File: src/rtl/buff_pkg.sv
// Shared types, grid geometry and random-source helpers for the buff spawner.
package buff_pkg;

   typedef enum logic [1:0] {
      WAIT   = 2'd0,
      ACTIVE = 2'd1,
      FLASH  = 2'd2
   } buff_state_t;

   localparam int CELL_SIZE = 32;
   localparam int GRID_COLS = 20;
   localparam int GRID_ROWS = 15;

   localparam logic [15:0] LFSR_SEED = 16'hACE1;
   localparam logic [15:0] LFSR_TAPS = 16'hB400;

   // Fibonacci form: feedback is the parity of the tapped bits, shifted in at bit 0.
   function automatic logic [15:0] lfsr_next(input logic [15:0] cur);
      return {cur[14:0], ^(cur & LFSR_TAPS)};
   endfunction

   function automatic logic [10:0] grid_x(input logic [4:0] raw);
      logic [4:0] col;
      col = (raw >= 5'(GRID_COLS)) ? raw - 5'(GRID_COLS) : raw;
      return 11'(col) * 11'(CELL_SIZE);
   endfunction

   function automatic logic [10:0] grid_y(input logic [3:0] raw);
      logic [3:0] row;
      row = (raw >= 4'(GRID_ROWS)) ? raw - 4'(GRID_ROWS) : raw;
      return 11'(row) * 11'(CELL_SIZE);
   endfunction

endpackage

File: src/rtl/buff_spawner_slot.sv
// One buff slot: wait/active/flash lifecycle, respawn timer, lifetime,
// latched position and the one-cycle collected pulse.
module buff_slot
   import buff_pkg::*;
#(
   parameter int SLOT_IDX   = 0,
   parameter int LIFETIME   = 8,
   parameter int FLASH_TIME = 3,
   parameter int MIN_DELAY  = 3
) (
   input  logic        clk,
   input  logic        resetN,
   input  logic        countEn,
   input  logic        one_sec,
   input  logic        gameOver,
   input  logic        collision,
   input  logic        grant,
   input  logic [10:0] spawn_x,
   input  logic [10:0] spawn_y,
   input  logic [3:0]  respawn_delay,
   output logic        spawn_req,
   output logic        visible,
   output logic        active,
   output logic        flashing,
   output logic        collected,
   output logic [10:0] pos_x,
   output logic [10:0] pos_y
);

   localparam logic [3:0] RESET_TIMER = 4'(MIN_DELAY + SLOT_IDX);
   localparam logic [3:0] LIFE_LOAD   = 4'(LIFETIME);
   localparam logic [3:0] FLASH_LIFE  = 4'(FLASH_TIME);

   buff_state_t state, state_next;
   logic [3:0]  timer, timer_next;
   logic [3:0]  life, life_next;
   logic [10:0] x_next, y_next;
   logic        collected_next;

   always_ff @(posedge clk or negedge resetN) begin
      if (!resetN) begin
         state     <= WAIT;
         timer     <= RESET_TIMER;
         life      <= '0;
         pos_x     <= '0;
         pos_y     <= '0;
         collected <= 1'b0;
      end else begin
         state     <= state_next;
         timer     <= timer_next;
         life      <= life_next;
         pos_x     <= x_next;
         pos_y     <= y_next;
         collected <= collected_next;
      end
   end

   assign spawn_req = countEn & ~gameOver & one_sec & (state == WAIT) & (timer == 4'd0);

   // Collision is checked before the tick so a pickup on the expiry cycle still pulses.
   always_comb begin
      state_next     = state;
      timer_next     = timer;
      life_next      = life;
      x_next         = pos_x;
      y_next         = pos_y;
      collected_next = 1'b0;
      if (gameOver) begin
         state_next = WAIT;
         timer_next = RESET_TIMER;
      end else if (countEn) begin
         case (state)
            WAIT: begin
               if (one_sec) begin
                  if (timer != 4'd0) begin
                     timer_next = timer - 4'd1;
                  end else if (grant) begin
                     state_next = ACTIVE;
                     life_next  = LIFE_LOAD;
                     x_next     = spawn_x;
                     y_next     = spawn_y;
                  end
               end
            end
            ACTIVE, FLASH: begin
               if (collision) begin
                  collected_next = 1'b1;
                  state_next     = WAIT;
                  timer_next     = respawn_delay;
               end else if (one_sec) begin
                  life_next = life - 4'd1;
                  if (state == ACTIVE && life_next == FLASH_LIFE) begin
                     state_next = FLASH;
                  end else if (state == FLASH && life_next == 4'd0) begin
                     state_next = WAIT;
                     timer_next = respawn_delay;
                  end
               end
            end
            default: state_next = WAIT;
         endcase
      end
   end

   assign visible  = (state != WAIT);
   assign active   = (state == ACTIVE);
   assign flashing = (state == FLASH);

endmodule

File: src/rtl/buff_spawner.sv
// Buff producer: random cell picker, lowest-index spawn arbiter with occupancy
// check, blink generator and the per-slot lifecycle instances.
module buff_spawner
   import buff_pkg::*;
#(
   parameter int NUM_BUFFS    = 4,
   parameter int LIFETIME     = 8,
   parameter int FLASH_TIME   = 3,
   parameter int MIN_DELAY    = 3,
   parameter int DELAY_BITS   = 3,
   parameter int BLINK_FRAMES = 8
) (
   input  logic                 clk,
   input  logic                 resetN,
   input  logic                 countEn,
   input  logic                 one_sec,
   input  logic                 startOfFrame,
   input  logic                 gameOver,
   input  logic [NUM_BUFFS-1:0] collisionTank1Buff,
   input  logic [NUM_BUFFS-1:0] collisionTank2Buff,
   output logic [NUM_BUFFS-1:0] buffVisible,
   output logic [NUM_BUFFS-1:0] buffDrawEn,
   output logic [10:0]          buffTopLeftX [NUM_BUFFS],
   output logic [10:0]          buffTopLeftY [NUM_BUFFS],
   output logic [NUM_BUFFS-1:0] buffCollected
);

   localparam int FRAME_W = $clog2(BLINK_FRAMES + 1);

   logic [15:0]          lfsr;
   logic [10:0]          cand_x;
   logic [10:0]          cand_y;
   logic [3:0]           respawn_delay;
   logic [NUM_BUFFS-1:0] spawn_req;
   logic [NUM_BUFFS-1:0] grant;
   logic [NUM_BUFFS-1:0] slot_active;
   logic [NUM_BUFFS-1:0] slot_flash;
   logic                 occupied;
   logic [FRAME_W-1:0]   frame_cnt;
   logic                 blink_phase;

   // Free-running so the spawn pattern depends on when players act.
   always_ff @(posedge clk or negedge resetN) begin
      if (!resetN) begin
         lfsr <= LFSR_SEED;
      end else begin
         lfsr <= lfsr_next(lfsr);
      end
   end

   assign cand_x        = grid_x(lfsr[4:0]);
   assign cand_y        = grid_y(lfsr[8:5]);
   assign respawn_delay = 4'(MIN_DELAY) + 4'(lfsr[8+DELAY_BITS:9]);

   always_comb begin
      occupied = 1'b0;
      for (int j = 0; j < NUM_BUFFS; j++) begin
         if (buffVisible[j] && buffTopLeftX[j] == cand_x && buffTopLeftY[j] == cand_y) begin
            occupied = 1'b1;
         end
      end
   end

   // Isolate the lowest set request bit; a taken cell blocks everyone this cycle.
   assign grant = occupied ? '0 : (spawn_req & (~spawn_req + NUM_BUFFS'(1)));

   always_ff @(posedge clk or negedge resetN) begin
      if (!resetN) begin
         frame_cnt   <= '0;
         blink_phase <= 1'b0;
      end else if (startOfFrame) begin
         if (frame_cnt == FRAME_W'(BLINK_FRAMES - 1)) begin
            frame_cnt   <= '0;
            blink_phase <= ~blink_phase;
         end else begin
            frame_cnt <= frame_cnt + FRAME_W'(1);
         end
      end
   end

   for (genvar i = 0; i < NUM_BUFFS; i++) begin : g_slot
      buff_slot #(
         .SLOT_IDX   (i),
         .LIFETIME   (LIFETIME),
         .FLASH_TIME (FLASH_TIME),
         .MIN_DELAY  (MIN_DELAY)
      ) u_slot (
         .clk           (clk),
         .resetN        (resetN),
         .countEn       (countEn),
         .one_sec       (one_sec),
         .gameOver      (gameOver),
         .collision     (collisionTank1Buff[i] | collisionTank2Buff[i]),
         .grant         (grant[i]),
         .spawn_x       (cand_x),
         .spawn_y       (cand_y),
         .respawn_delay (respawn_delay),
         .spawn_req     (spawn_req[i]),
         .visible       (buffVisible[i]),
         .active        (slot_active[i]),
         .flashing      (slot_flash[i]),
         .collected     (buffCollected[i]),
         .pos_x         (buffTopLeftX[i]),
         .pos_y         (buffTopLeftY[i])
      );

      assign buffDrawEn[i] = slot_active[i] | (slot_flash[i] & blink_phase);
   end

endmodule

File: config.mk
export PLATFORM = asap7
export DESIGN_NAME = buff_spawner
export DESIGN_NICKNAME = d
export VERILOG_FILES = /design/src/rtl/buff_pkg.sv /design/src/rtl/buff_spawner_slot.sv /design/src/rtl/buff_spawner.sv
export SDC_FILE = /design/constraint.sdc
export NUM_CORES = 1
export LEC_CHECK = 0
export BUFFER_PORTS_ARGS = -buffer_cell BUFx2_ASAP7_75t_R
export CORE_MARGIN = 1
export CORE_UTILIZATION = 40
export CORNER = TC
export DETAILED_ROUTE_END_ITERATION = 12
export PLACE_DENSITY = 0.7
export SLEW_MARGIN = 20
export SYNTH_ARGS = -nofsm -noshare
export SYNTH_HDL_FRONTEND = slang
export SYNTH_SLANG_ARGS = --single-unit
File: constraint.sdc
# times in ps, capacitances in fF
create_clock -name clk -period 565 [get_ports clk]
set_input_delay 84.75 -clock clk [delete_from_list [all_inputs] [get_ports clk]]
set_output_delay 84.75 -clock clk [all_outputs]
set_load 2 [all_outputs]
File: asap7_excerpts/config.mk
# From asap7/config.mk (excerpt)
# A value set with ?= is a default, which the design's own settings replace.
export DONT_USE_CELLS          = *x1p*_ASAP7* *xp*_ASAP7*
export DONT_USE_CELLS          += SDF* ICG*
export PLACE_DENSITY ?= 0.60
export MIN_ROUTING_LAYER       ?= M2
export MIN_CLK_ROUTING_LAYER   ?= M4
export MAX_ROUTING_LAYER       ?= M7
File: asap7_excerpts/tech.lef
# From asap7/lef/asap7_tech_1x_201209.lef (excerpt)
LAYER M1
  TYPE ROUTING ;
  DIRECTION VERTICAL ;
  PITCH 0.036 ;
  WIDTH 0.018 ;
END M1
LAYER M2
  TYPE ROUTING ;
  DIRECTION HORIZONTAL ;
  WIDTH 0.018 ;
  PITCH 0.045 0.036 ;
END M2
LAYER M3
  TYPE ROUTING ;
  DIRECTION VERTICAL ;
  PITCH 0.036 ;
  WIDTH 0.018 ;
END M3
LAYER M4
  TYPE ROUTING ;
  DIRECTION HORIZONTAL ;
  PITCH 0.048 ;
  WIDTH 0.024 ;
END M4
LAYER M5
  TYPE ROUTING ;
  DIRECTION VERTICAL ;
  PITCH 0.048 ;
  WIDTH 0.024 ;
END M5
LAYER M6
  TYPE ROUTING ;
  DIRECTION HORIZONTAL ;
  PITCH 0.064 ;
  WIDTH 0.032 ;
END M6
LAYER M7
  TYPE ROUTING ;
  DIRECTION VERTICAL ;
  PITCH 0.064 ;
  WIDTH 0.032 ;
  TYPE ROUTING ;
  DIRECTION VERTICAL ;
END M7
# From asap7/lef/asap7sc7p5t_28_R_1x_220121a.lef (excerpt)
SITE asap7sc7p5t
  CLASS CORE ;
  SIZE 0.054 BY 0.270 ;
END asap7sc7p5t
File: asap7_excerpts/setRC.tcl
# From asap7/setRC.tcl (excerpt)
# kohm/um and fF/um, for estimates until the routed wires are extracted.
set_layer_rc -layer M2 -resistance 4.62311E-02 -capacitance 1.84542E-01
set_layer_rc -layer M3 -resistance 3.63251E-02 -capacitance 1.53955E-01
set_layer_rc -layer M4 -resistance 2.03083E-02 -capacitance 1.89434E-01
set_layer_rc -layer M5 -resistance 1.93005E-02 -capacitance 1.71593E-01
set_layer_rc -layer M6 -resistance 1.18619E-02 -capacitance 1.76146E-01
set_layer_rc -layer M7 -resistance 1.25311E-02 -capacitance 1.47030E-01
set_wire_rc -signal -resistance 3.23151E-02 -capacitance 1.73323E-01
set_wire_rc -clock -resistance 5.13971E-02 -capacitance 1.44549E-01
File: asap7_excerpts/cells.lib
/* Parts of the Liberty data used for synthesis and timing (excerpt, values as in the source).
   Cells: for some kinds of gate, the type with the most total area after synthesis of the first
   run. Some cells of the worst setup path after synthesis of the first run are included. Delay
   tables are given for some arcs of that path, cut to the rows and columns near its slews and
   loads. Of an arc's conditions, only those that set its delay on the path are kept. Units and
   nominal conditions, the same in each file, are given once. Everything else is left out. */
/* asap7/lib/NLDM/asap7sc7p5t_AO_RVT_TT_nldm_211120.lib.gz */
library (asap7sc7p5t_AO_RVT_TT_nldm_211120) {
  delay_model : table_lookup;
  capacitive_load_unit (1,ff);
  leakage_power_unit : "1pW";
  time_unit : "1ps";
  voltage_unit : "1V";
  input_threshold_pct_fall : 50;
  input_threshold_pct_rise : 50;
  nom_temperature : 25;
  nom_voltage : 0.7;
  output_threshold_pct_fall : 50;
  output_threshold_pct_rise : 50;
  slew_lower_threshold_pct_fall : 10;
  slew_lower_threshold_pct_rise : 10;
  slew_upper_threshold_pct_fall : 90;
  slew_upper_threshold_pct_rise : 90;
  operating_conditions (PVT_0P7V_25C) {
    process : 1;
    temperature : 25;
    voltage : 0.7;
  }
  lu_table_template (delay_template_7x7_x1) {
    variable_1 : input_net_transition;
    variable_2 : total_output_net_capacitance;
  }
  cell (AO21x1_ASAP7_75t_R) {
    area : 0.08748;
    pin (Y) {
      direction : output;
      function : "(A1 * A2) + (B)";
      timing () {
        related_pin : "A1";
        timing_sense : positive_unate;
        timing_type : combinational;
        cell_fall (delay_template_7x7_x1) {
          index_1 ("10, 20");
          index_2 ("0.72, 1.44");
          values ( \
            "21.1685, 24.2102", \
            "24.4273, 27.4572" \
          );
        }
      }
    }
    pin (A1) {
      direction : input;
      capacitance : 0.556025;
    }
    pin (A2) {
      direction : input;
      capacitance : 0.57002;
    }
    pin (B) {
      direction : input;
      capacitance : 0.570737;
    }
  }
}
/* asap7/lib/NLDM/asap7sc7p5t_INVBUF_RVT_TT_nldm_220122.lib.gz */
library (asap7sc7p5t_INVBUF_RVT_TT_nldm_211120) {
  lu_table_template (delay_template_7x7_x1) {
    variable_1 : input_net_transition;
    variable_2 : total_output_net_capacitance;
  }
  cell (BUFx2_ASAP7_75t_R) {
    area : 0.0729;
    leakage_power () {
      value : 136.426;
    }
    pin (Y) {
      direction : output;
      function : "A";
      timing () {
        related_pin : "A";
        timing_sense : positive_unate;
        timing_type : combinational;
        cell_fall (delay_template_7x7_x1) {
          index_1 ("5, 10, 20, 40");
          index_2 ("5.76, 11.52");
          values ( \
            "26.7805, 36.4587", \
            "28.4881, 38.1668", \
            "32.0155, 41.7962", \
            "38.7057, 48.4234" \
          );
        }
      }
    }
    pin (A) {
      direction : input;
      capacitance : 0.534279;
    }
  }
}
/* asap7/lib/NLDM/asap7sc7p5t_OA_RVT_TT_nldm_211120.lib.gz */
library (asap7sc7p5t_OA_RVT_TT_nldm_211120) {
  lu_table_template (delay_template_7x7_x1) {
    variable_1 : input_net_transition;
    variable_2 : total_output_net_capacitance;
  }
  cell (OAI21x1_ASAP7_75t_R) {
    area : 0.11664;
    pin (Y) {
      direction : output;
      function : "(!A1 * !A2) + (!B)";
      timing () {
        related_pin : "A2";
        timing_sense : negative_unate;
        timing_type : combinational;
        cell_rise (delay_template_7x7_x1) {
          index_1 ("10, 20, 40");
          index_2 ("2.88, 5.76");
          values ( \
            "20.1832, 31.3675", \
            "22.8561, 34.0502", \
            "27.9083, 39.3948" \
          );
        }
      }
    }
    pin (A1) {
      direction : input;
      capacitance : 1.1124;
    }
    pin (A2) {
      direction : input;
      capacitance : 0.952497;
    }
    pin (B) {
      direction : input;
      capacitance : 1.25069;
    }
  }
}
/* asap7/lib/NLDM/asap7sc7p5t_SEQ_RVT_TT_nldm_220123.lib */
library (asap7sc7p5t_SEQ_RVT_TT_nldm_220123) {
  cell (DFFASRHQNx1_ASAP7_75t_R) {
    area : 0.37908;
    leakage_power () {
      value : 288.555;
    }
    pin (QN) {
      direction : output;
      function : "IQN";
    }
    pin (CLK) {
      direction : input;
      capacitance : 0.462899;
    }
    pin (D) {
      direction : input;
      capacitance : 0.561679;
    }
    pin (RESETN) {
      direction : input;
      capacitance : 0.73979;
    }
    pin (SETN) {
      direction : input;
      capacitance : 1.07945;
    }
    ff (IQN,IQNN) {
      clear : "!SETN";
      clocked_on : "CLK";
      next_state : "!D";
      preset : "!RESETN";
    }
  }
}
/* asap7/lib/NLDM/asap7sc7p5t_SIMPLE_RVT_TT_nldm_211120.lib.gz */
library (asap7sc7p5t_SIMPLE_RVT_TT_nldm_211120) {
  lu_table_template (delay_template_7x7_x1) {
    variable_1 : input_net_transition;
    variable_2 : total_output_net_capacitance;
  }
  cell (AND5x2_ASAP7_75t_R) {
    area : 0.2916;
    pin (Y) {
      direction : output;
      function : "(A * B * C * D * E)";
      timing () {
        related_pin : "C";
        timing_sense : positive_unate;
        timing_type : combinational;
        cell_fall (delay_template_7x7_x1) {
          index_1 ("10, 20");
          index_2 ("5.76, 11.52");
          values ( \
            "34.6715, 44.5326", \
            "38.2066, 48.0766" \
          );
        }
      }
    }
    pin (A) {
      direction : input;
      capacitance : 0.997415;
    }
    pin (B) {
      direction : input;
      capacitance : 0.948971;
    }
    pin (C) {
      direction : input;
      capacitance : 0.977818;
    }
    pin (D) {
      direction : input;
      capacitance : 0.947618;
    }
    pin (E) {
      direction : input;
      capacitance : 0.934934;
    }
  }
  cell (OR3x1_ASAP7_75t_R) {
    area : 0.08748;
    pin (Y) {
      direction : output;
      function : "(A) + (B) + (C)";
      timing () {
        related_pin : "C";
        timing_sense : positive_unate;
        timing_type : combinational;
        cell_fall (delay_template_7x7_x1) {
          index_1 ("10, 20");
          index_2 ("1.44, 2.88");
          values ( \
            "32.6708, 38.621", \
            "34.7543, 40.6799" \
          );
        }
      }
    }
    pin (A) {
      direction : input;
      capacitance : 0.591509;
    }
    pin (B) {
      direction : input;
      capacitance : 0.553062;
    }
    pin (C) {
      direction : input;
      capacitance : 0.553348;
    }
  }
  cell (XNOR2x2_ASAP7_75t_R) {
    area : 0.16038;
    leakage_power () {
      value : 236.537;
    }
    pin (Y) {
      direction : output;
      function : "(A * B) + (!A * !B)";
      timing () {
        related_pin : "B";
        timing_sense : negative_unate;
        timing_type : combinational;
        when : "!A";
        cell_fall (delay_template_7x7_x1) {
          index_1 ("20, 40, 80");
          index_2 ("1.44, 2.88");
          values ( \
            "38.2382, 41.883", \
            "42.1618, 45.8018", \
            "47.7911, 51.4048" \
          );
        }
      }
    }
    pin (A) {
      direction : input;
      capacitance : 0.972655;
    }
    pin (B) {
      direction : input;
      capacitance : 0.940348;
    }
  }
}
* The excerpt's cells in the synthesized netlist of the first run
Instances and area:
- DFFASRHQNx1 | number 101, area 38.287 µm²
- BUFx2 | number 82, area 5.978 µm²
- XNOR2x2 | number 29, area 4.651 µm²
- AO21x1 | number 51, area 4.461 µm²
- OAI21x1 | number 23, area 2.683 µm²
- OR3x1 | number 24, area 2.100 µm²
- AND5x2 | number 1, area 0.292 µm²
- other types (35) | number 434, area 39.993 µm²
- all cells | number 745, area 98.444 µm²

* Worst setup path after synthesis of the first run, arc by arc
No wires, ideal clock.
Start of the path: kind register -> register, launch clock arrival 0.0 ps
Arcs:
- DFFASRHQNx1 | arc CLK to QN, edges rise to fall, input transition 0.0 ps, output load 0.53 fF, arc delay 49.1 ps
- BUFx2 | arc A to Y, edges fall to fall, input transition 19.5 ps, output load 6.63 fF, arc delay 33.3 ps
- OR2x2 | arc A to Y, edges fall to fall, input transition 26.6 ps, output load 2.01 fF, arc delay 30.2 ps
- OAI21x1 | arc A2 to Y, edges fall to rise, input transition 14.2 ps, output load 4.62 fF, arc delay 28.0 ps
- XNOR2x2 | arc B to Y, edges rise to fall, input transition 47.4 ps, output load 0.59 fF, arc delay 41.1 ps
- OR3x1 | arc A to Y, edges fall to fall, input transition 9.2 ps, output load 1.62 fF, arc delay 30.9 ps
- OR3x1 | arc C to Y, edges fall to fall, input transition 18.0 ps, output load 1.48 fF, arc delay 34.5 ps
- AND5x2 | arc C to Y, edges fall to fall, input transition 17.4 ps, output load 4.59 fF, arc delay 35.3 ps
- BUFx3 | arc A to Y, edges fall to fall, input transition 21.4 ps, output load 6.84 fF, arc delay 29.6 ps
- AO21x1 | arc A1 to Y, edges fall to fall, input transition 19.9 ps, output load 1.12 fF, arc delay 26.1 ps
- AOI22x1 | arc B2 to Y, edges fall to rise, input transition 12.7 ps, output load 0.56 fF, arc delay 13.4 ps
End of the path: arrival 351.6 ps, data required time 538.0 ps, setup slack 186.5 ps

==> results.txt, run 1 <==
----------------------------------------------------
[Layout]
  Final core utilization ... 44.7%
  Total inserted antenna cells ... 0
  Share of cells above drive strength 1 ... 24.7%
  NumNets Final ... 893
  Top library cells by usage in the layout, fill and taps aside ... 103 x INVx1, 101 x DFFASRHQNx1, 101 x TIEHIx1, 60 x BUFx2, 52 x TIELOx1
  Leading cell type in the layout, fill and taps excluded ... INVx1
  Non-filler cells, final ... 998
  Area added between synthesis and finish ... 9.49%

[Logic synthesis]
  Simple-Gate Fraction of Synth Area ... 20.9%
  Sequential element share of the synthesized area ... 38.9%
  Fraction of synthesized cell area taken by the top area cell type ... 38.9%
  Largest cells by area after synthesis ... DFFASRHQNx1 39%, BUFx2 6.1%, XNOR2x2 4.7%
  Adder-cell share of the synthesized area ... 0.133%
  Largest family of logic cells by synthesized area ... compound AO/OA/AOI/OAI gates
  Count of unique library cells instantiated by Yosys ... 42
  Post-synth top area cell ... DFFASRHQNx1
  Cell area after synthesis ... 98.4 um^2
  Primary flip-flop cell chosen by synthesis mapping ... DFFASRHQNx1
  Synth Warn # ... 1
  Asr flop ratio synth ... 100%
  Compound-Gate Fraction of Synth Area ... 21.3%
  Average footprint of a synthesized cell ... 0.132 um^2
  Xor-xnor portion of the synthesized cell area ... 6.19%
  Post-Syn Instances ... 745
  #FFs+latches synth ... 101

[Global routing]
  M4 Usage GRT ... 2.21%
  M3 track demand over resource ... 15.0%
  Via count of the first global-routing pass ... 6257
  Wire length of the first global-routing pass ... 3.24 mm
  Largest net degree at the start of global routing ... 60
  M2 Use GR ... 19.1%
  Grt ovf ... 0
  GRT Max-Usage Layer ... M2
  Global router's overall resource usage ... 7.85%

[Power and ir drop]
  Worst IR Drop VDD ... 2.14 mV
  Sequential group share of total power ... 41.3%
  Reported net switching power ... 0.313 mW
  Share of total power in the clock network ... 15.8%
  Part of the total power dissipated in combinational logic ... 42.8%
  LEAKAGE ... 78.2 nW
  Power per standard cell area ... 6870 nW/um^2
  Switching power share of the total ... 42.2%
  Internal power consumption ... 0.428 mW

[STA]
  Actual slew at the worst max-slew pin ... 212 ps
  Worst slew margin relative to its limit ... 33.6%
  Final worst path period need ... 470 ps
  Pins Over Slew Limit ... 0
  Period utilization ... 83.2%
  Hold violation count in the final report ... 0
  Peak clock frequency supported by timing ... 2.13 GHz
  Post-route clock skew ... 5.21 ps
  RSZ-0062 raised after global routing ... no
  Final setup violation count ... 0
  Setup TNS ... 0 ps

[Placed design]
  Number of buffers added on ports ... 61
  HPWL Detailed ... 1.58 mm
  Placed Cells incl. Taps ... 982
  Routability congestion estimate ... 0.571

[Critical path]
  Crit path max-delay cell type ... DFFASRHQNx1
  Data arrival time of the worst path ... 522 ps
  CP Max Fanout ... 14
  Launching element type of the critical path ... flip-flop
  Setup slack, reg-to-reg ... 95 ps
  Reg2reg path depth ... 8
  Worst reg2reg startpoint ... lfsr[3]$_DFF_PN0_
  R2r endpoint ... g_slot[0].u_slot.pos_x[6]$_DFFE_PN0P_
  Cells traversed along the worst timing path ... INVx2, OR5x1, OA211x2, OA21x2, OR5x1, AND4x1, NAND2x1, OA21x2
  Crit. End Element ... flip-flop
  CP max stage delay ... 93 ps
  Type of the worst setup path ... reg -> reg
  Start point of the critical path ... lfsr[3]$_DFF_PN0_
  Data required, critical path ... 617 ps

[Route]
  DRC violation count after routing ... 0
  DR iter-0 viols ... 197
  TritonRoute pass-1 iters ... 4
  Antenna Violating Nets Remaining ... 0
  Post-detailed-route via-to-cell ratio ... 6.96
  Via count ... 6946
  Routed WL per cell ... 2.05 um
  Overall routed net length ... 2.05 mm

[Clocking]
  Master cell of the clock root buffer ... BUFx4
  Buffer count from post-CTS setup fixing ... 0
  Total number of clock tree sinks ... 101
  Number of levels in the clock H-tree ... 3
  Buffers from clock root to sink, at most ... 2
  CTS tree ... done
  Quantity of gates resized following cts ... 0
  CTS Hold Bufs ... 0
  Reg clk slew, reported paths ... 32 ps
  Clock insertion delay at the later pin of the skew report ... 69 ps
  Number of buffers created by CTS ... 9

[Outcome]
  Outcome ... complete, no violations

[Floorplan]
  Site Rows ... 57
  Die Y-Extent ... 17.7 um
  Total die area ... 313 um^2
  Starting density of the core ... 40.8%
  Horizontal extent of the die ... 17.7 um
  Core area ... 241 um^2
  Number of top-level pins ... 114

[Worst hold path]
  Hold Path Class ... in -> reg
  Startpoint of the lowest-slack hold path ... startOfFrame
  Worst Hold End ... frame_cnt[0]$_DFFE_PN0P_
  Worst hold path cell count ... 2

[Flow run]
  Max-capacitance violation count ... 0

----------------------------------------------------
-- synth_stat cells (3+ instances only) --
master	n
NOR3x1	3
OR2x2	10
OR3x1	24
BUFx3	6
AND4x1	14
BUFx6f	3
OR4x1	14
AND2x2	29
AOI22x1	10
OA31x2	5
AOI21x1	20
OAI21x1	23
AND5x1	5
OR5x1	4
AO221x1	4
XNOR2x2	29
XOR2x2	9
BUFx2	82
DFFASRHQNx1	101
OAI22x1	3
AOI211x1	9
AO32x1	10
AND3x1	46
NOR2x1	17
INVx1	103
AO21x1	51
OA21x2	29
NAND2x1	48
OA211x2	16
NAND3x1	3
-- layer usage --
metal  wire length [um]  vias up  share of wire [%]
M1                    -     2568                  -
M2                  802     3824                 39
M3                  972      469                 47
M4                  203       85                9.9
M5                   70        0                3.4
M6                    0        0                  0
M7                    0        -                  0
-- final cells by class --
type                       count  area (um^2)
inverter                     107         4.78
clock inverter                 7         1.12
timing repair buffer          66         4.96
clock buffer                   9        0.919
tap                          114         3.32
tie                          153         6.69
multi-input combinational    441         47.7
sequential                   101         38.3
fill                        1252          133
-- flip-flops by register name, indices dropped and copies added (netlist names) --
signal	flops
blink_phase	1
g_slot.u_slot.timer	16
g_slot.u_slot.pos_y	16
g_slot.u_slot.pos_x	20
g_slot.u_slot.life	16
lfsr	16
frame_cnt	4
g_slot.u_slot.collected	4
g_slot.u_slot.state	8
-- worst max-delay path, delay by kind of cell, from the launching register on --
kind	cells	cell delay, ps
AOI/OAI and AO/OA	3	99
buffers and inverters	1	24
DFF	1	93
and+or+nand+nor	4	234
-- stage by stage --
| stage | hold slack (ps) | worst slack, ps | power (mW) | cell area [um^2] |
|---|---|---|---|---|
| after global placement | 47.2 | 97.7 | 0.627 | 106 |
| after CTS | 35.8 | 98.5 | 0.744 | 108 |
| after detailed placement | 47.5 | 90.3 | 0.630 | 106 |
| after floorplan | 46.6 | 186 | 0.579 | 105 |
| final | 38.5 | 95.0 | 0.741 | 108 |
| after global routing | 32.7 | 84.5 | 0.771 | 108 |
-- how the worst max path moves through the flow --
| stage | to | slack [ps] |
|---|---|---|
| floorplan | g_slot[3].u_slot.life[0]$_DFFE_PN0P_ | 186 |
| global placement | g_slot[1].u_slot.state[0]$_DFFE_PN0P_ | 98 |
| detailed placement | g_slot[1].u_slot.state[0]$_DFFE_PN0P_ | 90 |
| CTS | g_slot[0].u_slot.pos_x[6]$_DFFE_PN0P_ | 99 |
| global route | g_slot[0].u_slot.pos_x[7]$_DFFE_PN0P_ | 85 |
| finish | g_slot[0].u_slot.pos_x[6]$_DFFE_PN0P_ | 95 |
-- cells by family after synthesis --
logic type	Yosys count
other	2
AOI/OAI and AO/OA	183
buffers and inverters	201
DFF	101
and+or+nand+nor	219
xor gates and xnor gates	38
adders and majority gates	1
-- power by group through the flow --
stage	registers, mW	logic, mW	clock network [mW]
after floorplan	0.296	0.283	0
after global placement	0.312	0.315	0
after detailed placement	0.312	0.318	0
after CTS	0.306	0.318	0.120
after global routing	0.311	0.334	0.125
final	0.306	0.317	0.117
Power figures use the tool's default switching activity.
==> inputs of run 2 (changes only) <==
==> constraint.sdc (replaced) <==
# times in ps, capacitances in fF
create_clock -name clk -period 480 [get_ports clk]
set_input_delay 72 -clock clk [delete_from_list [all_inputs] [get_ports clk]]
set_output_delay 72 -clock clk [all_outputs]
set_load 2 [all_outputs]
==> run 2 against run 1 <==
Effect of this change: count of clock-buffer cells in the layout stayed put; sequential share of layout area shrank 0.47 points; sequential power increased by 17%.
==> results.txt, run 2 (synthesis results as in run 1) <==
----------------------------------------------------
[Clocking]
  Quantity of gates resized following cts ... 0 (unchanged)
  Number of levels in the clock H-tree ... 3 (unchanged)
  CTS tree ... done
  Clock insertion delay at the later pin of the skew report ... 70 ps (about the same)
  Reg clk slew, reported paths ... 34 ps (+2 ps)
  Buffer count from post-CTS setup fixing ... 0 (unchanged)
  Buffers from clock root to sink, at most ... 2 (unchanged)
  CTS Hold Bufs ... 0 (unchanged)
  Total number of clock tree sinks ... 101 (unchanged)
  Master cell of the clock root buffer ... BUFx4
  Number of buffers created by CTS ... 9 (unchanged)

[Route]
  Routed WL per cell ... 2.03 um (-0.99%)
  TritonRoute pass-1 iters ... 3 (-1)
  Antenna Violating Nets Remaining ... 0 (unchanged)
  DR iter-0 viols ... 183 (-7.1%)
  DRC violation count after routing ... 0 (unchanged)
  Overall routed net length ... 2.05 mm (about the same)
  Via count ... 7034 (+1.3%)
  Post-detailed-route via-to-cell ratio ... 6.97 (+0.16%)

[Layout]
  NumNets Final ... 904 (+1.2%)
  Number of flip-flops under the largest register name ... 20 (unchanged)
  Total inserted antenna cells ... 0 (unchanged)
  Register ranked first by flip-flop count ... g_slot.u_slot.pos_x
  Fill cell total of the finished layout ... 1237 (-1.2%)
  Top library cells by usage in the layout, fill and taps aside ... 103 x INVx1, 101 x DFFASRHQNx1, 101 x TIEHIx1, 60 x BUFx2, 52 x TIELOx1
  Non-filler cells, final ... 1009 (+1.1%)
  Area added between synthesis and finish ... 11.0%
  Share of cells above drive strength 1 ... 25.6% (+0.93 points)
  Leading cell type in the layout, fill and taps excluded ... INVx1

[Power and ir drop]
  Total power consumption of the routed design ... 0.881 mW (+19%)
  Share of total power in the clock network ... 16.1% (+0.3 points)
  Sequential group share of total power ... 40.6% (-0.7 points)
  Internal power consumption ... 0.509 mW (+19%)
  Worst IR Drop VDD ... 3.02 mV (+41%)
  LEAKAGE ... 80.3 nW (+2.7%)
  Reported net switching power ... 0.371 mW (+19%)
  Part of the total power dissipated in combinational logic ... 43.3% (+0.5 points)
  Switching power share of the total ... 42.2% (-0.055 points)
  Power per standard cell area ... 8060 nW/um^2 (+17%)

[Placed design]
  HPWL Detailed ... 1.60 mm (+1.3%)
  Number of buffers added on ports ... 61 (unchanged)
  Routability congestion estimate ... 0.564 (-1.1%)
  Placed Cells incl. Taps ... 993 (+1.1%)
  Placement-stage worst setup slack ... 24.4 ps (-65.9 ps)

[Outcome]
  Outcome ... complete, no violations

[Floorplan]
  Horizontal extent of the die ... 17.7 um (unchanged)
  Die Y-Extent ... 17.7 um (unchanged)
  Total die area ... 313 um^2 (unchanged)
  Starting density of the core ... 40.8% (unchanged)
  Core area ... 241 um^2 (unchanged)
  Site Rows ... 57 (unchanged)
  Number of top-level pins ... 114 (unchanged)

[Critical path]
  Worst path bufs/invs ... 1 (unchanged)
  Data required, critical path ... 532 ps (-85 ps)
  Data arrival time of the worst path ... 518 ps (-4 ps)
  Cells traversed along the worst timing path ... INVx4, AO21x1, XNOR2x2, OR4x1, OR3x1, AND5x2, NAND2x1, OA21x2
  Delay-heaviest family, CP ... simple AND/OR/NAND/NOR gates
  Crit. End Element ... flip-flop
  CP max stage delay ... 97 ps (+4 ps)
  Type of the worst setup path ... reg -> reg
  Launching element type of the critical path ... flip-flop
  CP Max Fanout ... 16 (+2)
  Crit path max-delay cell type ... DFFASRHQNx1

[STA]
  Actual slew at the worst max-slew pin ... 230 ps (+17.9 ps)
  Setup TNS ... 0 ps (unchanged)
  Post-route clock skew ... 5.61 ps (+0.402 ps)
  Peak clock frequency supported by timing ... 2.15 GHz (+0.93%)
  Final setup slack of the worst path ... 14.3 ps (-80.7 ps)
  Final worst path period need ... 466 ps (-4.33 ps)
  Period utilization ... 97.0% (+14 points)
  Hold violation count in the final report ... 0 (unchanged)
  Pins Over Slew Limit ... 0 (unchanged)
  Worst slew margin relative to its limit ... 28.0% (-5.6 points)
  RSZ-0062 raised after global routing ... no
  Final setup violation count ... 0 (unchanged)

[Global routing]
  Wire length of the first global-routing pass ... 3.24 mm (about the same)
  Global router's overall resource usage ... 7.90% (+0.053 points)
  Largest net degree at the start of global routing ... 62 (+3.3%)
  Via count of the first global-routing pass ... 6347 (+1.4%)
  Grt ovf ... 0 (unchanged)

[Flow run]
  Max-capacitance violation count ... 0 (unchanged)

[Worst hold path]
  Hold Path Class ... in -> reg

----------------------------------------------------
run 2: cell count changes in the layout (fill, tap and decap cells not counted), sizes merged:
cell / before / now
CKINVDC: 2 / 4
INV: 112 / 110
BUF: 75 / 86
run 2: per-layer routing:
metal,vias up,global-route usage [%],wire [um]
M7,-,0,0
M6,0,0,0
M5,0,1.63,57
M4,89,2.65,223
M3,477,15.4,991
M2,3878,19.1,778
M1,2590,-,-
run 2: cell type report:
| class | count | area [um^2] | area share (%) |
|---|---|---|---|
| sequential | 101 | 38.3 | 35.0 |
| clock inverter | 7 | 1.62 | 1.48 |
| multi-input combinational | 441 | 47.7 | 43.7 |
| tap | 114 | 3.32 | 3.04 |
| clock buffer | 9 | 0.919 | 0.841 |
| tie | 153 | 6.69 | 6.13 |
| timing repair buffer | 77 | 5.92 | 5.42 |
| inverter | 107 | 4.78 | 4.38 |
run 2: through the flow:
step | hold WS [ps] | area, um^2 | util [%]
after global placement | 47.3 | 107 | 44.3
after global routing | 20.6 | 109 | 45.3
final | 24.8 | 109 | 45.3
after CTS | 22.8 | 109 | 45.3
after detailed placement | 48.0 | 107 | 44.3
after floorplan | 45.3 | 105 | -
run 2: power groups by stage:
stage                     sequential [mW]  combinational, mW  clock, mW
after floorplan                     0.349              0.333          0
after global placement              0.363              0.380          0
after detailed placement            0.364              0.382          0
after CTS                           0.357              0.383      0.145
after global routing                0.363              0.403      0.152
final                               0.357              0.382      0.142
run 2: worst paths after layout:
path	depth (start not counted)	end	slack, ps	from
max in group asynchronous	2	g_slot[1].u_slot.life[3]$_DFFE_PN0P_	328	resetN
max	8	g_slot[2].u_slot.pos_x[7]$_DFFE_PN0P_	14	lfsr[4]$_DFF_PN0_
min reg2reg	1	lfsr[15]$_DFF_PN1_	41	lfsr[14]$_DFF_PN0_
min	2	frame_cnt[0]$_DFFE_PN0P_	25	startOfFrame
max reg2reg	8	g_slot[2].u_slot.pos_x[7]$_DFFE_PN0P_	14	lfsr[4]$_DFF_PN0_
min in group asynchronous	1	g_slot[3].u_slot.pos_x[9]$_DFFE_PN0P_	27	resetN
==> inputs of run 3 (changes only) <==
--- a/config.mk
+++ b/config.mk
@@ -10,6 +10,7 @@
 export CORE_UTILIZATION = 40
 export CORNER = TC
 export DETAILED_ROUTE_END_ITERATION = 12
+export MAX_ROUTING_LAYER = M5
 export PLACE_DENSITY = 0.7
 export SLEW_MARGIN = 20
 export SYNTH_ARGS = -nofsm -noshare
==> run 3 against run 2 <==
Effect of this change: design area shrank 0.44%; combinational power is essentially flat; sequential cell count is the same; worst hold slack gained 2.8 ps; clock power grew 4%; sequential power is essentially flat.
==> results.txt, run 3 (synthesis results as in run 1) <==
----------------------------------------------------
[Clocking]
  Buffers from clock root to sink, at most ... 2 (unchanged)
  Master cell of the clock root buffer ... BUFx4
  Reg clk slew, reported paths ... 32 ps (-2 ps)
  CTS tree ... done
  CTS Hold Bufs ... 0 (unchanged)
  Clock insertion delay at the later pin of the skew report ... 68 ps (about the same)
  Number of levels in the clock H-tree ... 3 (unchanged)
  Number of buffers created by CTS ... 9 (unchanged)
  Total number of clock tree sinks ... 101 (unchanged)

[Power and ir drop]
  Sequential group share of total power ... 40.2% (-0.4 points)
  LEAKAGE ... 80.5 nW (+0.28%)
  Reported net switching power ... 0.366 mW (-1.3%)
  Share of total power in the clock network ... 16.5% (+0.4 points)
  Worst IR Drop VDD ... 2.84 mV (-6.0%)
  Power per standard cell area ... 8160 nW/um^2 (+1.2%)
  Switching power share of the total ... 41.3% (-0.86 points)
  Internal power consumption ... 0.521 mW (+2.3%)
  Part of the total power dissipated in combinational logic ... 43.2% (about the same)

[STA]
  RSZ-0062 raised after global routing ... no
  Hold violation count in the final report ... 0 (unchanged)
  Hold slack ... 27.6 ps (+2.81 ps)
  Final worst path period need ... 449 ps (-16.8 ps)
  Period utilization ... 93.5% (-3.5 points)
  Actual slew at the worst max-slew pin ... 220 ps (-10.1 ps)
  Setup TNS ... 0 ps (unchanged)
  Worst slew margin relative to its limit ... 31.2% (+3.2 points)
  Final setup slack of the worst path ... 31.1 ps (+16.8 ps)
  Peak clock frequency supported by timing ... 2.23 GHz (+3.7%)
  Pins Over Slew Limit ... 0 (unchanged)
  Post-route clock skew ... 5.59 ps (-0.0209 ps)
  Final setup violation count ... 0 (unchanged)

[Floorplan]
  Die Y-Extent ... 17.7 um (unchanged)
  Starting density of the core ... 40.8% (unchanged)
  Horizontal extent of the die ... 17.7 um (unchanged)
  Total die area ... 313 um^2 (unchanged)
  Number of top-level pins ... 114 (unchanged)
  Core area ... 241 um^2 (unchanged)
  Site Rows ... 57 (unchanged)

[Layout]
  Number of flip-flops under the largest register name ... 20 (unchanged)
  NumNets Final ... 904 (unchanged)
  Area added between synthesis and finish ... 10.5%
  Share of cells above drive strength 1 ... 25.7% (+0.11 points)
  Register ranked first by flip-flop count ... g_slot.u_slot.pos_x
  Total inserted antenna cells ... 0 (unchanged)
  Fill cell total of the finished layout ... 1261 (+1.9%)
  Final core utilization ... 45.1% (-0.20 points)
  Top library cells by usage in the layout, fill and taps aside ... 103 x INVx1, 101 x DFFASRHQNx1, 101 x TIEHIx1, 60 x BUFx2, 52 x TIELOx1
  Leading cell type in the layout, fill and taps excluded ... INVx1

[Global routing]
  Wire length of the first global-routing pass ... 3.22 mm (-0.46%)
  Global router's overall resource usage ... 10.2% (+2.3 points)
  Via count of the first global-routing pass ... 6266 (-1.3%)
  Grt ovf ... 0 (unchanged)
  Largest net degree at the start of global routing ... 62 (unchanged)

[Route]
  Routed WL per cell ... 2.05 um (+0.73%)
  DR iter-0 viols ... 134 (-27%)
  Overall routed net length ... 2.07 mm (+0.73%)
  Antenna Violating Nets Remaining ... 0 (unchanged)
  Via count ... 7020 (-0.20%)
  DRC violation count after routing ... 0 (unchanged)
  TritonRoute pass-1 iters ... 4 (+1)
  Post-detailed-route via-to-cell ratio ... 6.96 (-0.20%)

[Critical path]
  Cell occurring most often along the worst timing path ... OR5x1
  Type of the worst setup path ... reg -> reg
  CP max stage delay ... 93 ps (-4 ps)
  Delay-heaviest family, CP ... simple AND/OR/NAND/NOR gates
  R2r endpoint ... g_slot[1].u_slot.pos_y[7]$_DFFE_PN0P_
  Launching element type of the critical path ... flip-flop
  CP Max Fanout ... 15 (-1)
  Setup slack, reg-to-reg ... 31 ps (+17 ps)
  Crit. End Element ... flip-flop
  Worst path bufs/invs ... 2 (+1)
  Data required, critical path ... 531 ps (about the same)
  Cells traversed along the worst timing path ... INVx2, OR5x1, OA211x2, OA21x2, OR5x1, AND3x1, INVx1, AO21x1
  Data arrival time of the worst path ... 500 ps (-18 ps)
  Worst reg2reg startpoint ... lfsr[3]$_DFF_PN0_
  Reg2reg path depth ... 8 (unchanged)
  Crit path max-delay cell type ... DFFASRHQNx1

[Worst hold path]
  Hold Path Class ... in -> reg
  Startpoint of the lowest-slack hold path ... startOfFrame
  Worst Hold End ... frame_cnt[0]$_DFFE_PN0P_
  Worst hold path cell count ... 2 (unchanged)

[Placed design]
  Placement-stage worst setup slack ... 24.9 ps (+0.470 ps)
  Routability congestion estimate ... 0.630 (+12%)
  Number of buffers added on ports ... 61 (unchanged)
  HPWL Detailed ... 1.60 mm (-0.38%)

[Outcome]
  Outcome ... complete, no violations

[Flow run]
  Max-capacitance violation count ... 0 (unchanged)

----------------------------------------------------
[run 3: changes by cell type in the layout (fill, tap and decap cells not counted), sizes merged]
cell | previous run | this run
CKINVDC | 4 | 1
INV | 110 | 111
BUF | 86 | 88
[run 3: layout make-up]
cell class	instances	area (um^2)	area share, %
clock inverter	5	0.700	0.643
inverter	107	4.78	4.40
tap	114	3.32	3.06
sequential	101	38.3	35.2
timing repair buffer	77	5.92	5.44
multi-input combinational	441	47.8	43.9
tie	153	6.69	6.15
clock buffer	11	1.30	1.19
[run 3: per-layer routing]
metal / up-vias / global-route usage, % / routed length, um
M3: 450 / 15.3 / 1000
M1: 2590 / - / -
M7: - / - / 0
M2: 3894 / 19.2 / 820
M5: 0 / 1.92 / 61
M6: 0 / - / 0
M4: 86 / 1.93 / 182
[run 3: worst max path at each step]
stage                            startpoint                                    end  slack (ps)  cells past startpoint
after floorplan           lfsr[5]$_DFF_PN1_   g_slot[3].u_slot.life[0]$_DFFE_PN0P_         101                     10
after global placement    lfsr[4]$_DFF_PN0_  g_slot[2].u_slot.pos_x[7]$_DFFE_PN0P_          32                      8
after detailed placement  lfsr[4]$_DFF_PN0_  g_slot[2].u_slot.pos_x[7]$_DFFE_PN0P_          25                      8
after CTS                 lfsr[4]$_DFF_PN0_  g_slot[2].u_slot.pos_x[7]$_DFFE_PN0P_          18                      8
after global routing      lfsr[3]$_DFF_PN0_  g_slot[1].u_slot.pos_y[8]$_DFFE_PN0P_          19                      8
final                     lfsr[3]$_DFF_PN0_  g_slot[1].u_slot.pos_y[7]$_DFFE_PN0P_          31                      8
[run 3: repair_timing]
item,4_1_cts,5_1_grt
resized for setup,0,1
setup buffers,0,0
endpoints found under the setup margin,0,1
[run 3: power by group through the flow]
stage | Sequential [mW] | Clock [mW] | Combinational (mW)
3_3_place_gp | 0.363 | 0 | 0.380
5_1_grt | 0.363 | 0.155 | 0.402
3_5_place_dp | 0.364 | 0 | 0.383
2_1_floorplan | 0.349 | 0 | 0.333
4_1_cts | 0.357 | 0.149 | 0.384
6_report | 0.357 | 0.147 | 0.384
[run 3: metrics by stage]
stage	cells	cell area (um^2)	total power, mW
finish	1009	109	0.887
CTS	1009	109	0.890
detailed placement	993	107	0.747
floorplan	896	105	0.682
global placement	993	107	0.744
global route	1009	109	0.921
